$ cat src/rtl/dmem_arbiter.sv
// Two-port arbiter for the single-port data memory: MEM stage (port 0) has priority,
// the loader/debug port (port 1) is guaranteed a slot after MAX_WAIT denied cycles.
module dmem_arbiter #(
  parameter int WIDTH    = 32,
  parameter int INDEX    = 5,
  parameter int MAX_WAIT = 4
) (
  input  logic             clk_in,
  input  logic             rst_n_in,
  input  logic             p0_req_in,
  input  logic             p0_we_in,
  input  logic [WIDTH-1:0] p0_addr_in,
  input  logic [WIDTH-1:0] p0_wdata_in,
  output logic             p0_gnt_out,
  output logic             p0_rvalid_out,
  output logic [WIDTH-1:0] p0_rdata_out,
  input  logic             p1_req_in,
  input  logic             p1_we_in,
  input  logic [WIDTH-1:0] p1_addr_in,
  input  logic [WIDTH-1:0] p1_wdata_in,
  output logic             p1_gnt_out,
  output logic             p1_rvalid_out,
  output logic [WIDTH-1:0] p1_rdata_out,
  output logic             stall_out,
  output logic             mem_we_out,
  output logic             mem_re_out,
  output logic [INDEX-1:0] mem_addr_out,
  output logic [WIDTH-1:0] mem_wdata_out,
  input  logic [WIDTH-1:0] mem_rdata_in
);

  localparam logic [3:0] LP_MAX_WAIT = 4'(MAX_WAIT);

  logic [3:0] r_starve_cnt;
  logic       r_rd_pend;
  logic       r_rd_owner;

  logic       w_force_p1;
  logic       w_gnt0;
  logic       w_gnt1;
  logic       w_sel_we;
  logic [WIDTH-1:0] w_sel_addr;
  logic [WIDTH-1:0] w_sel_wdata;
  logic       w_unused_addr;

  // Combinational outputs are gated by reset so everything reads 0 while held in reset.
  assign w_force_p1 = p1_req_in && (r_starve_cnt == LP_MAX_WAIT);
  assign w_gnt0     = rst_n_in && p0_req_in && !w_force_p1;
  assign w_gnt1     = rst_n_in && p1_req_in && (!p0_req_in || w_force_p1);

  assign p0_gnt_out = w_gnt0;
  assign p1_gnt_out = w_gnt1;
  assign stall_out  = rst_n_in && p0_req_in && !w_gnt0;

  always_comb begin
    w_sel_we    = 1'b0;
    w_sel_addr  = '0;
    w_sel_wdata = '0;
    if (w_gnt0) begin
      w_sel_we    = p0_we_in;
      w_sel_addr  = p0_addr_in;
      w_sel_wdata = p0_wdata_in;
    end else if (w_gnt1) begin
      w_sel_we    = p1_we_in;
      w_sel_addr  = p1_addr_in;
      w_sel_wdata = p1_wdata_in;
    end
  end

  assign mem_we_out    = (w_gnt0 || w_gnt1) && w_sel_we;
  assign mem_re_out    = (w_gnt0 || w_gnt1) && !w_sel_we;
  assign mem_addr_out  = w_sel_addr[INDEX+1:2];
  assign mem_wdata_out = w_sel_wdata;

  // Byte offset and upper address bits are intentionally ignored (word access only).
  assign w_unused_addr = ^{w_sel_addr[1:0], w_sel_addr[WIDTH-1:INDEX+2]};

  always_ff @(posedge clk_in or negedge rst_n_in) begin
    if (!rst_n_in) begin
      r_starve_cnt <= '0;
    end else if (!p1_req_in || w_gnt1) begin
      r_starve_cnt <= '0;
    end else if (r_starve_cnt != LP_MAX_WAIT) begin
      r_starve_cnt <= r_starve_cnt + 4'd1;
    end
  end

  always_ff @(posedge clk_in or negedge rst_n_in) begin
    if (!rst_n_in) begin
      r_rd_pend  <= 1'b0;
      r_rd_owner <= 1'b0;
    end else begin
      r_rd_pend <= mem_re_out;
      if (mem_re_out) begin
        r_rd_owner <= w_gnt1;
      end
    end
  end

  assign p0_rvalid_out = r_rd_pend && !r_rd_owner;
  assign p1_rvalid_out = r_rd_pend && r_rd_owner;
  assign p0_rdata_out  = p0_rvalid_out ? mem_rdata_in : '0;
  assign p1_rdata_out  = p1_rvalid_out ? mem_rdata_in : '0;

endmodule

$ cat config.mk
export PLATFORM = ihp-sg13g2
export DESIGN_NAME = dmem_arbiter
export DESIGN_NICKNAME = d
export VERILOG_FILES = /design/src/rtl/dmem_arbiter.sv
export SDC_FILE = /design/constraint.sdc
export NUM_CORES = 1
export LEC_CHECK = 0
export ABC_AREA = 1
export BUFFER_PORTS_ARGS = -buffer_cell sg13g2_buf_2
export CORE_MARGIN = 35
export CORE_UTILIZATION = 30
export DETAILED_ROUTE_END_ITERATION = 6
export HOLD_SLACK_MARGIN = 0.05
export PLACE_DENSITY = 0.85
export SLEW_MARGIN = 15
export SYNTH_ARGS = -nofsm -noshare
export SYNTH_HDL_FRONTEND = slang
export SYNTH_SLANG_ARGS = --single-unit
$ cat constraint.sdc
create_clock -name clk_in -period 1.1 [get_ports clk_in]
set_clock_uncertainty 0.15 [all_clocks]
set_input_delay 0.165 -clock clk_in [delete_from_list [all_inputs] [get_ports clk_in]]
set_output_delay 0.165 -clock clk_in [all_outputs]
set_load 0.01 [all_outputs]
==> out/metrics.csv, run 1 <==
stage,metric,value,unit
timing,timing_max_transition_violations_final,0,
cts,clock_path_buffers,2,
worst_setup_path,worst_ep_arrival_time,1.12,ns
routing,total_via_count_in_the_routed_design,2576,
power_and_ir_drop,total_switching_power,0.438,mW
placement,numPlacedInstances,520,
die,floorplan.die.width,159,um
power_and_ir_drop,power.share.sequential,0.246,
timing,max-slew-margin-rel,0.939,
worst_setup_path,timing.setup.critical_path_class,reg2out,
power_and_ir_drop,share_clk_of_total_power,0.112,
worst_setup_path,path_max_fanout,8,
timing,final_period_minus_worst_setup_slack,1.43,ns
worst_setup_path,timing.critical_path.to,mem_wdata_out[30],
status,outcome,finished with violations,
job,max-cap-violations,0,
synthesis,synthDistinctLibCells,18,
worst_hold_path,holdCritPathClass,in2reg,
final_layout,drive_gt1_frac,0.658,
routing,drt_first_pass_iters,4,
timing,clock.fmax,697,MHz
die,core_area,0.00738,mm2
global_routing,via_count_of_the_first_global_routing_pass,2375,
routing,avgRoutedWirePerCell,31.9,um
power_and_ir_drop,power.share.combinational,0.642,
synthesis,synth.yosys.seq_area_share,0.124,
synthesis,synthesis.instances,267,
placement,dp_hpwl,14.2,mm
worst_setup_path,r2r_setup_slack,-0.04,ns
cts,cts-buffers-inserted,3,
placement,gp_congestion,0.640,
final_layout,post_route_cell_area,0.00578,mm2
placement,port-buffer-count,219,
placement,post_dp_cell_area,0.00459,mm2
global_routing,antenna_found_initial,0,
routing,route.metal3.wl,10.0,mm
worst_setup_path,crit_start,r_starve_cnt[2],
timing,setup_viol_count_final,107,
timing,drv_fanout,0,
final_layout,area.growth.synth_to_final,144,%
die,die_height,159,um
routing,route.final.wire_length,17.4,mm
cts,cts.clk_slew.worst_paths,0.03,ns
die,floorplan.tapcells,0,
global_routing,first_pass_grt_wire_length,21.4,mm
timing,tightest_slew,0.153,ns
global_routing,grt_remaining_overflow,0,
status,failed_checks,negative setup slack,
worst_hold_path,worst_hold_path_cells,4,
synthesis,synthMostInstantiatedCell,sg13g2_inv_1,
final_layout,antenna_cells,0,
worst_setup_path,critPathRequiredTime,0.78,ns
final_layout,seq_area,301,um2
worst_setup_path,critPathLaunchType,register,
synthesis,syn-cell-area,0.00237,mm2
die,overall_die_area,0.0253,mm2
timing,final_setup_margin,-0.334,ns
worst_setup_path,worst_reg2reg_endpoint,r_rd_owner,
cts,number_of_buffers_added_to_fix_hold_violations_after_cts,0,
synthesis,synthesis_warning_total,1,
routing,remaining_antenna_violation_count_after_routing,0,
synthesis,synth_top_cells_by_count,"sg13g2_inv_1 (76), sg13g2_nor2_1 (69), sg13g2_o21ai_1 (37), sg13g2_nand2_1 (28), sg13g2_nand2_2 (20)",
timing,rsz0062_at_grt,true,
routing,route.layer.metal2.wl,7.08,mm
synthesis,ys_ff_latch,6,
power_and_ir_drop,p_int,0.856,mW
final_layout,fillers,295,
cts,clock_sinks,6,
routing,metal4_wirelength,321,um
routing,drt_first_iter_violations,145,
power_and_ir_drop,netSwitchingFraction,0.338,
timing,fin_crit_sh,1.30,
synthesis,mappedNetlistNets,433,
synthesis,dominantRegCellSynth,sg13g2_dfrbpq_1,
worst_setup_path,worst_r2r_path_depth,9,
cts,tritoncts,built,
routing,vias_per_cell,4.72,
routing,number_of_drc_violations_after_detailed_routing,0,
power_and_ir_drop,power_density,224,mW/mm2
cts,cts-root-buf,sg13g2_buf_4,
cts,h-tree-depth,1,
global_routing,maximum_number_of_pins_on_one_net_before_global_route_repair,9,
final_layout,multi_input_area,0.00165,mm2
global_routing,grt.total_usage,0.0799,
final_layout,final_net_count,714,
die,start_util,0.321,
timing,finalHoldViolations,0,
die,number_of_core_rows,22,
synthesis,yosysTopAreaCellShare,0.211,
synthesis,synthTopCellsByArea,"sg13g2_nor2_1 (21%), sg13g2_inv_1 (17%), sg13g2_o21ai_1 (14%)",
worst_setup_path,launching_point_of_the_worst_reg2reg_path,r_starve_cnt[2],
die,io_pins,274,
power_and_ir_drop,power.ir.vdd_worst,5.95,mV
power_and_ir_drop,p_leak,177,nW
cts,clkLatencyLatePin,0.15,ns
synthesis,syn_area_per_cell,8.89,um2
final_layout,final_cell_count_no_fill,546,
synthesis,synth.largest_area_cell,sg13g2_nor2_1,
worst_setup_path,endpoint_kind,primary output,
-- critical path, cell delays in order, from the launching register on --
cell and delay (ns):
sg13g2_dfrbpq_2 0.19, sg13g2_inv_2 0.03, sg13g2_nor2_2 0.07, sg13g2_nand3_1 0.12, sg13g2_and2_1 0.12, sg13g2_buf_8 0.09
sg13g2_buf_16 0.08, sg13g2_buf_8 0.07, sg13g2_nand2_1 0.04, sg13g2_o21ai_1 0.05, sg13g2_buf_2 0.10
-- power groups by stage --
stage | clock network, mW | registers (mW) | logic, mW
5_1_grt | 0.161 | 0.319 | 0.876
4_1_cts | 0.148 | 0.319 | 0.734
2_1_floorplan | 0 | 0.318 | 0.233
6_report | 0.144 | 0.319 | 0.831
3_5_place_dp | 0 | 0.318 | 0.599
3_3_place_gp | 0 | 0.318 | 0.582
-- how the worst min path moves through the flow --
stage | start | end | slack, ns
global placement | r_rd_owner | r_rd_owner | 0.14
global route | p1_we_in | r_rd_owner | 0.09
floorplan | rst_n_in | r_rd_owner | 0.11
finish | p1_we_in | r_rd_owner | 0.07
detailed placement | r_rd_owner | r_rd_owner | 0.14
CTS | p1_we_in | r_rd_owner | 0.07
-- cell families after synthesis --
group,share of synthesized area
compound gates,0.148
buf+inv,0.284
flops,0.124
simple gates,0.444
-- cells in the final DEF (no fill, tap or decap), types with 2 or more instances in the layout --
cell	instances
sg13g2_nor2_2	66
sg13g2_nand2_1	24
sg13g2_buf_16	15
sg13g2_nor2_1	5
sg13g2_dfrbpq_1	2
sg13g2_nand3_1	4
sg13g2_nor3_1	4
sg13g2_nand2_2	24
sg13g2_buf_8	14
sg13g2_o21ai_1	37
sg13g2_and2_1	2
sg13g2_dfrbpq_2	4
sg13g2_buf_2	224
sg13g2_buf_4	6
sg13g2_inv_2	2
sg13g2_inv_1	74
sg13g2_buf_1	34
-- flip-flops by register name, indices dropped and copies added, names as in the netlist --
register and flops:
r_rd_pend 1, r_starve_cnt 4, r_rd_owner 1
-- area by class of cell --
| class | instances | share of cell area |
|---|---|---|
| Timing Repair Buffer | 290 | 0.577 |
| Multi-Input combinational cell | 169 | 0.286 |
| Inverter | 78 | 0.0772 |
| Clock buffer | 3 | 0.00754 |
| Sequential cell | 6 | 0.0521 |
-- layer usage --
metal / vias to the layer above / track usage / part of all wire
Metal1: 1333 / - / -
Metal2: 1163 / 0.147 / 0.41
Metal3: 80 / 0.169 / 0.57
Metal4: 0 / 0 / 0.018
Metal5: - / 0 / 0
-- timing repair --
item                                    in CTS  in global routing
setup buffers                               15                 17
resized for setup                           83                 64
endpoints found under the setup margin     105                109
pin swaps                                   11                 12
-- metrics by stage --
step / power, mW / setup TNS, ns / hold WS (ns) / util / worst slack (ns)
floorplan: 0.551 / -0.000145 / 0.112 / - / -0.000145
global placement: 0.900 / -2.35 / 0.137 / 0.622 / -0.102
detailed placement: 0.917 / -2.69 / 0.141 / 0.622 / -0.125
CTS: 1.20 / -10.94 / 0.0652 / 0.713 / -0.292
global route: 1.36 / -21.95 / 0.0870 / 0.783 / -0.394
finish: 1.29 / -16.09 / 0.0688 / 0.783 / -0.334
Power figures use the tool's default switching activity.
==> inputs of run 2 (changes only) <==
- BUFFER_PORTS_ARGS: -buffer_cell sg13g2_buf_2 -> -buffer_cell sg13g2_buf_4
==> run 2 against run 1 <==
- the flow now stops in global routing (5_1_grt)
- synthesized area unchanged
- synthesized cell count unchanged
==> out/metrics.csv, run 2 <==
stage,metric,value,unit,change
placement,gp_congestion,0.655,,was 0.640
synthesis,synth.largest_area_cell,sg13g2_nor2_1,,unchanged
synthesis,synth_top_cells_by_count,"sg13g2_inv_1 (76), sg13g2_nor2_1 (69), sg13g2_o21ai_1 (37), sg13g2_nand2_1 (28), sg13g2_nand2_2 (20)",,unchanged
synthesis,mappedNetlistNets,433,,unchanged
placement,post_dp_cell_area,0.00577,mm2,was 0.00459 mm2
synthesis,dominantRegCellSynth,sg13g2_dfrbpq_1,,unchanged
die,io_pins,274,,unchanged
cts,number_of_buffers_added_to_fix_hold_violations_after_cts,0,,unchanged
cts,cts-root-buf,sg13g2_buf_4,,unchanged
synthesis,ys_ff_latch,6,,unchanged
synthesis,syn_area_per_cell,8.89,um2,unchanged
cts,clock_path_buffers,2,,unchanged
die,start_util,0.321,,unchanged
status,toolErrorMsg,[ERROR DPL-0033] detailed placement checks failed during check placement.,,
synthesis,syn-cell-area,0.00237,mm2,unchanged
timing,crit_endpoint,mem_wdata_out[20],,
synthesis,synthDistinctLibCells,18,,unchanged
status,outcome,did not finish,,was finished with violations
synthesis,synthesis_warning_total,1,,unchanged
die,floorplan.die.width,159,um,unchanged
placement,dp_hpwl,15.4,mm,was 14.2 mm
placement,port-buffer-count,219,,unchanged
synthesis,synthTopCellsByArea,"sg13g2_nor2_1 (21%), sg13g2_inv_1 (17%), sg13g2_o21ai_1 (14%)",,unchanged
synthesis,synth.yosys.seq_area_share,0.124,,unchanged
die,die_height,159,um,unchanged
status,stop_stage,global routing (5_1_grt),,
cts,clock_sinks,6,,unchanged
die,number_of_core_rows,22,,unchanged
synthesis,yosysTopAreaCellShare,0.211,,unchanged
global_routing,maximum_number_of_pins_on_one_net_before_global_route_repair,9,,
synthesis,synthesis.instances,267,,unchanged
timing,timing.worst_endpoint.kind,top-level output,,
synthesis,synthMostInstantiatedCell,sg13g2_inv_1,,unchanged
cts,cts-buffers-inserted,3,,unchanged
global_routing,antenna_found_initial,0,,
cts,h-tree-depth,1,,unchanged
## run 2: cells by family after synthesis
group                  share of synthesized area
AOI/OAI and AO/OA                          0.148
buffers and inverters                      0.284
DFF                                        0.124
and+or+nand+nor                            0.444
## run 2: timing repair
action                                  CTS
gates resized for setup                 101
setup buffers                            18
pin swaps                                 8
endpoints found under the setup margin  107
## run 2: metrics by stage
stage          setup WS [ns]  setup TNS (ns)  instances  utilization  hold slack [ns]
2_1_floorplan      -0.000145       -0.000145        267            -            0.112
3_3_place_gp          -0.134           -3.46        518        0.782            0.133
3_5_place_dp          -0.163           -3.95        518        0.782            0.138
4_1_cts               -0.302          -13.13        538        0.887           0.0802
==> inputs of run 3 (changes only) <==
- CORE_AREA: not set -> 35 35 126 129
- CORE_MARGIN: 35 -> not set
- CORE_UTILIZATION: 30 -> not set
- DIE_AREA: not set -> 0 0 161 164
- HOLD_SLACK_MARGIN: 0.05 -> not set
- PLACE_DENSITY: 0.85 -> not set
- PLACE_DENSITY_LB_ADDON: not set -> 0.15
==> run 3 against run 2 <==
- the flow now finishes, with violations (negative setup slack)
==> out/metrics.csv, run 3 (synthesized netlist as in run 1, its figures left out) <==
stage,metric,value,unit,change
die,io_pins,274,,unchanged
global_routing,antenna_found_initial,0,,
worst_setup_path,worst_ep_arrival_time,1.10,ns,
worst_setup_path,worst_reg2reg_endpoint,r_rd_owner,,
final_layout,drive_gt1_frac,0.670,,
final_layout,fillers,270,,
die,core_area,0.00823,mm2,
die,number_of_core_rows,24,,was 22
cts,clkLatencyLatePin,0.16,ns,
worst_setup_path,critPathRequiredTime,0.78,ns,
final_layout,post_route_cell_area,0.00717,mm2,
global_routing,metal2_resource_use_gr,0.185,,
timing,max-slew-margin-rel,0.924,,
routing,vias_per_cell,4.90,,
power_and_ir_drop,p_int,1.04,mW,
job,max-cap-violations,0,,
worst_setup_path,endpoint_kind,primary output,,
timing,final_period_minus_worst_setup_slack,1.41,ns,
power_and_ir_drop,power.share.combinational,0.688,,
final_layout,final_net_count,699,,
final_layout,layout_commonest_cell,sg13g2_buf_4,,
worst_setup_path,worst_r2r_path_depth,9,,
cts,cts.clk_slew.worst_paths,0.03,ns,
timing,finalHoldViolations,0,,
placement,gp_congestion,0.626,,was 0.655
power_and_ir_drop,netSwitchingFraction,0.310,,
timing,final_setup_margin,-0.311,ns,
worst_setup_path,launching_point_of_the_worst_reg2reg_path,r_starve_cnt[2],,
final_layout,registers.top_by_ff_count,r_starve_cnt,,
placement,port-buffer-count,219,,unchanged
status,failed_checks,negative setup slack,,
final_layout,final_core_util,0.871,,
power_and_ir_drop,pwr_total,1.51,mW,
final_layout,largest_register_ffs,4,,
global_routing,grt_remaining_overflow,0,,
cts,cts-root-buf,sg13g2_buf_4,,unchanged
global_routing,grt_use_metal3,0.163,,
status,outcome,finished with violations,,was did not finish
power_and_ir_drop,power_density,211,mW/mm2,
placement,post_dp_cell_area,0.00585,mm2,was 0.00577 mm2
cts,number_of_buffers_added_to_fix_hold_violations_after_cts,0,,unchanged
placement,numPlacedInstances,514,,was 518
final_layout,layout.cells.most_common_list,"sg13g2_buf_4 (174), sg13g2_inv_1 (74), sg13g2_nor2_2 (67)",,
timing,setup_viol_count_final,106,,
cts,clock_path_buffers,2,,unchanged
timing,tightest_slew,0.191,ns,
die,overall_die_area,0.0264,mm2,
timing,fin_setup_tns,-16.40,ns,
global_routing,maximum_number_of_pins_on_one_net_before_global_route_repair,9,,
worst_setup_path,r2r_setup_slack,-0.07,ns,
cts,h-tree-depth,1,,unchanged
power_and_ir_drop,power.ir.vdd_worst,1.66,mV,
routing,total_via_count_in_the_routed_design,2601,,
routing,avgRoutedWirePerCell,36.4,um,
final_layout,area.growth.synth_to_final,202,%,
routing,drt_first_iter_violations,174,,
worst_hold_path,holdCritPathClass,in2reg,,
routing,number_of_drc_violations_after_detailed_routing,0,,
timing,worst_hold_slack_across_all_endpoints,0.0797,ns,
timing,timing_max_transition_violations_final,0,,
routing,drt_first_pass_iters,4,,
die,die_height,164,um,was 159 um
power_and_ir_drop,p_leak,189,nW,
die,floorplan.tapcells,0,,
final_layout,final_cell_count_no_fill,531,,
cts,cts-buffers-inserted,3,,unchanged
die,start_util,0.288,,was 0.321
die,floorplan.die.width,161,um,was 159 um
timing,fin_crit_sh,1.28,,
global_routing,grt.total_usage,0.0864,,
timing,rsz0062_at_grt,true,,
final_layout,antenna_cells,0,,
power_and_ir_drop,share_clk_of_total_power,0.101,,
global_routing,first_pass_grt_wire_length,23.6,mm,
routing,route.final.wire_length,19.3,mm,
routing,remaining_antenna_violation_count_after_routing,0,,
worst_setup_path,path_max_fanout,5,,
worst_setup_path,critPathLaunchType,register,,
global_routing,via_count_of_the_first_global_routing_pass,2502,,
global_routing,grt-busiest-layer,Metal2,,
power_and_ir_drop,power.share.sequential,0.211,,
worst_setup_path,crit_start,r_starve_cnt[2],,
worst_setup_path,timing.critical_path.to,mem_wdata_out[4],,
placement,dp_hpwl,15.0,mm,was 15.4 mm
global_routing,grtUsagemetal4,0,,
cts,clock_sinks,6,,unchanged
final_layout,largest_registers,"r_starve_cnt: 4 flops, r_rd_owner: 1 flops, r_rd_pend: 1 flops",,
power_and_ir_drop,total_switching_power,0.469,mW,
timing,clock.fmax,709,MHz,
timing,drv_fanout,0,,
worst_setup_path,timing.setup.critical_path_class,reg2out,,
cts,tritoncts,built,,
placement,dpl_worst_slack,-0.121,ns,was -0.163 ns
==> run 3: worst min-delay path by stage <==
| stage | end | startpoint | depth (start not counted) |
|---|---|---|---|
| after floorplan | r_rd_owner | rst_n_in | 0 |
| after global routing | r_rd_owner | p1_we_in | 4 |
| after CTS | r_rd_owner | p1_we_in | 4 |
| after global placement | r_rd_owner | r_rd_owner | 2 |
| after detailed placement | r_rd_owner | r_rd_owner | 2 |
| final | r_rd_owner | p1_we_in | 4 |
==> run 3: power groups by stage <==
stage	registers [mW]	clock network, mW	logic [mW]
after floorplan	0.318	0	0.233
after global placement	0.317	0	0.769
after detailed placement	0.318	0	0.786
after CTS	0.317	0.154	0.949
after global routing	0.320	0.158	1.09
final	0.319	0.152	1.04
==> run 3: cell type report <==
type,instances,area (um2),area share
Clock buffer,3,43.5,0.00608
Inverter,78,446,0.0623
Multi-Input combinational cell,169,1680,0.234
Sequential cell,6,299,0.0418
Timing Repair Buffer,275,4700,0.656
==> run 3: worst max-delay path: stages, from the launching register on <==
cell and delay (ns):
sg13g2_dfrbpq_2 0.20, sg13g2_inv_2 0.04, sg13g2_nor2_2 0.08, sg13g2_nand2_2 0.07, sg13g2_a21oi_2 0.09, sg13g2_inv_2 0.06, sg13g2_buf_4 0.09, sg13g2_buf_1 0.08
sg13g2_o21ai_1 0.10, sg13g2_buf_4 0.13
==> run 3: what timing repair did <==
action | in CTS | in global routing
pin swaps | 11 | 8
endpoints found under the setup margin | 106 | 110
setup buffers | 11 | 5
resized for setup | 126 | 41
==> run 3: metal layers <==
metal / wire (um) / share of wire / up-vias
Metal1: - / - / 1307
Metal2: 8930 / 0.46 / 1239
Metal3: 10100 / 0.52 / 55
Metal4: 283 / 0.015 / 0
Metal5: 0 / 0 / -
==> inputs of run 4 (changes only) <==
- SKIP_CTS_REPAIR_TIMING: not set -> 1
==> run 4 against run 3 <==
- the run still ends with negative setup slack unresolved
- critical path depth unchanged
- worst setup slack improved by 0.0087 ns
- critical endpoint is now mem_addr_out[4]
- register-to-register slack improved by 0.02 ns
- via count shrank 6.0%
- utilization down 5.3 points
- final cell count down 0.19%
- combinational power shrank 9%
==> out/metrics.csv, run 4 (synthesized netlist as in run 1, its figures left out) <==
stage,metric,value,unit,change
status,outcome,finished with violations,,unchanged
status,failed_checks,negative setup slack,,unchanged
timing,fin_crit_sh,1.27,,was 1.28
timing,tightest_slew,0.187,ns,was 0.191 ns
power_and_ir_drop,p_leak,196,nW,was 189 nW
timing,final_period_minus_worst_setup_slack,1.40,ns,was 1.41 ns
global_routing,antenna_found_initial,0,,unchanged
timing,setup_viol_count_final,80,,was 106
final_layout,area.growth.synth_to_final,184,%,was 202%
worst_setup_path,timing.critical_path.to,mem_addr_out[4],,was mem_wdata_out[4]
power_and_ir_drop,power.share.combinational,0.670,,was 0.688
die,die_height,164,um,unchanged
placement,dp_hpwl,15.0,mm,unchanged
worst_setup_path,r2r_setup_slack,-0.05,ns,was -0.07 ns
routing,metal4_wirelength,172,um,was 283 um
global_routing,via_count_of_the_first_global_routing_pass,2254,,was 2502
global_routing,maximum_number_of_pins_on_one_net_before_global_route_repair,9,,unchanged
cts,h-tree-depth,1,,unchanged
worst_setup_path,timing.setup.critical_path_class,reg2out,,unchanged
power_and_ir_drop,netSwitchingFraction,0.308,,was 0.310
placement,port-buffer-count,219,,unchanged
power_and_ir_drop,power.ir.vdd_worst,5.56,mV,was 1.66 mV
global_routing,grt_remaining_overflow,0,,unchanged
cts,clkLatencyLatePin,0.16,ns,about the same
timing,final_setup_margin,-0.302,ns,was -0.311 ns
worst_setup_path,launching_point_of_the_worst_reg2reg_path,r_starve_cnt[2],,unchanged
cts,cts-root-buf,sg13g2_buf_4,,unchanged
routing,drt_first_iter_violations,129,,was 174
timing,finalHoldViolations,0,,unchanged
power_and_ir_drop,p_int,0.982,mW,was 1.04 mW
timing,clock.fmax,713,MHz,was 709 MHz
worst_setup_path,worst_ep_arrival_time,1.09,ns,was 1.10 ns
power_and_ir_drop,total_switching_power,0.436,mW,was 0.469 mW
final_layout,final_net_count,698,,was 699
final_layout,layout.cells.most_common_list,"sg13g2_buf_4 (205), sg13g2_inv_1 (74), sg13g2_nor2_2 (62)",,"was sg13g2_buf_4 (174), sg13g2_inv_1 (74), sg13g2_nor2_2 (67)"
worst_setup_path,critPathRequiredTime,0.78,ns,about the same
global_routing,grt.total_usage,0.0774,,was 0.0864
routing,route.final.wire_length,17.7,mm,was 19.3 mm
cts,clock_sinks,6,,unchanged
final_layout,antenna_cells,0,,unchanged
cts,tritoncts,built,,unchanged
job,max-cap-violations,0,,unchanged
routing,number_of_drc_violations_after_detailed_routing,0,,unchanged
cts,clock_path_buffers,2,,unchanged
die,floorplan.tapcells,0,,unchanged
timing,drv_fanout,0,,unchanged
final_layout,drive_gt1_frac,0.660,,was 0.670
die,start_util,0.288,,unchanged
die,number_of_core_rows,24,,unchanged
routing,drt_first_pass_iters,4,,unchanged
timing,rsz0062_at_grt,true,,unchanged
cts,cts-buffers-inserted,3,,unchanged
worst_setup_path,endpoint_kind,primary output,,unchanged
die,io_pins,274,,unchanged
worst_setup_path,critPathLaunchType,register,,unchanged
power_and_ir_drop,power_density,211,mW/mm2,about the same
worst_setup_path,worst_r2r_path_depth,9,,unchanged
placement,dpl_worst_slack,-0.121,ns,unchanged
final_layout,layout_commonest_cell,sg13g2_buf_4,,unchanged
final_layout,largest_register_ffs,4,,unchanged
die,core_area,0.00823,mm2,unchanged
final_layout,largest_registers,"r_starve_cnt: 4 flops, r_rd_owner: 1 flops, r_rd_pend: 1 flops",,unchanged
die,overall_die_area,0.0264,mm2,unchanged
routing,avgRoutedWirePerCell,33.4,um,was 36.4 um
worst_setup_path,worst_reg2reg_endpoint,r_rd_owner,,unchanged
power_and_ir_drop,pwr_total,1.42,mW,was 1.51 mW
global_routing,first_pass_grt_wire_length,20.9,mm,was 23.6 mm
cts,cts.clk_slew.worst_paths,0.03,ns,about the same
final_layout,fillers,327,,was 270
timing,timing_max_transition_violations_final,0,,unchanged
timing,max-slew-margin-rel,0.925,,was 0.924
final_layout,registers.top_by_ff_count,r_starve_cnt,,unchanged
worst_setup_path,crit_start,r_starve_cnt[2],,unchanged
die,floorplan.die.width,161,um,unchanged
worst_setup_path,path_max_fanout,8,,was 5
worst_hold_path,holdCritPathClass,in2reg,,unchanged
routing,vias_per_cell,4.62,,was 4.90
routing,total_via_count_in_the_routed_design,2446,,was 2601
routing,remaining_antenna_violation_count_after_routing,0,,unchanged
power_and_ir_drop,share_clk_of_total_power,0.106,,was 0.101
power_and_ir_drop,power.share.sequential,0.224,,was 0.211
routing,route.metal3.wl,9.40,mm,was 10.1 mm
placement,gp_congestion,0.626,,unchanged
routing,route.layer.metal2.wl,8.13,mm,was 8.93 mm
[run 4: power by group through the flow]
stage          Combinational [mW]  Clock (mW)  Sequential, mW
6_report                    0.950       0.150           0.318
3_3_place_gp                0.769           0           0.317
5_1_grt                      1.01       0.162           0.318
3_5_place_dp                0.786           0           0.318
4_1_cts                     0.788       0.154           0.315
2_1_floorplan               0.233           0           0.318
[run 4: worst min path at each step]
stage | start | endpoint | slack [ns] | depth (start not counted)
after detailed placement | r_rd_owner | r_rd_owner | 0.16 | 2
after global placement | r_rd_owner | r_rd_owner | 0.14 | 2
after floorplan | rst_n_in | r_rd_owner | 0.11 | 0
final | p1_we_in | r_rd_owner | 0.09 | 4
after global routing | p1_we_in | r_rd_owner | 0.11 | 4
after CTS | p1_we_in | r_rd_owner | 0.08 | 4
[run 4: critical path: stages, from the launching register on]
cell             delay, ns
sg13g2_dfrbpq_2       0.19
sg13g2_inv_2          0.03
sg13g2_nor2_2         0.07
sg13g2_nand3_1        0.13
sg13g2_and2_1         0.13
sg13g2_buf_8          0.11
sg13g2_buf_8          0.10
sg13g2_nand2_1        0.04
sg13g2_o21ai_1        0.05
sg13g2_buf_4          0.09
[run 4: layout make-up]
cell class / instances / area [um2] / area share
clock buffer: 3 / 43.5 / 0.00647
inverter: 78 / 435 / 0.0647
multi-input combinational: 169 / 1670 / 0.247
sequential: 6 / 298 / 0.0442
timing repair buffer: 274 / 4290 / 0.637
[run 4: stage by stage]
stage	utilization	cell area, um2	instances	hold slack (ns)	setup TNS (ns)
floorplan	-	2380	267	0.112	-0.000145
global placement	0.711	5850	514	0.144	-2.84
detailed placement	0.711	5850	514	0.157	-3.82
CTS	0.716	5890	517	0.0805	-19.23
global route	0.818	6730	530	0.112	-19.69
finish	0.818	6730	530	0.0893	-14.51
[run 4: routing by layer]
metal	vias up	global-route usage	share of wire
Metal1	1300	-	-
Metal2	1116	0.153	0.46
Metal3	30	0.155	0.53
Metal4	0	0	0.0097
Metal5	-	0	0
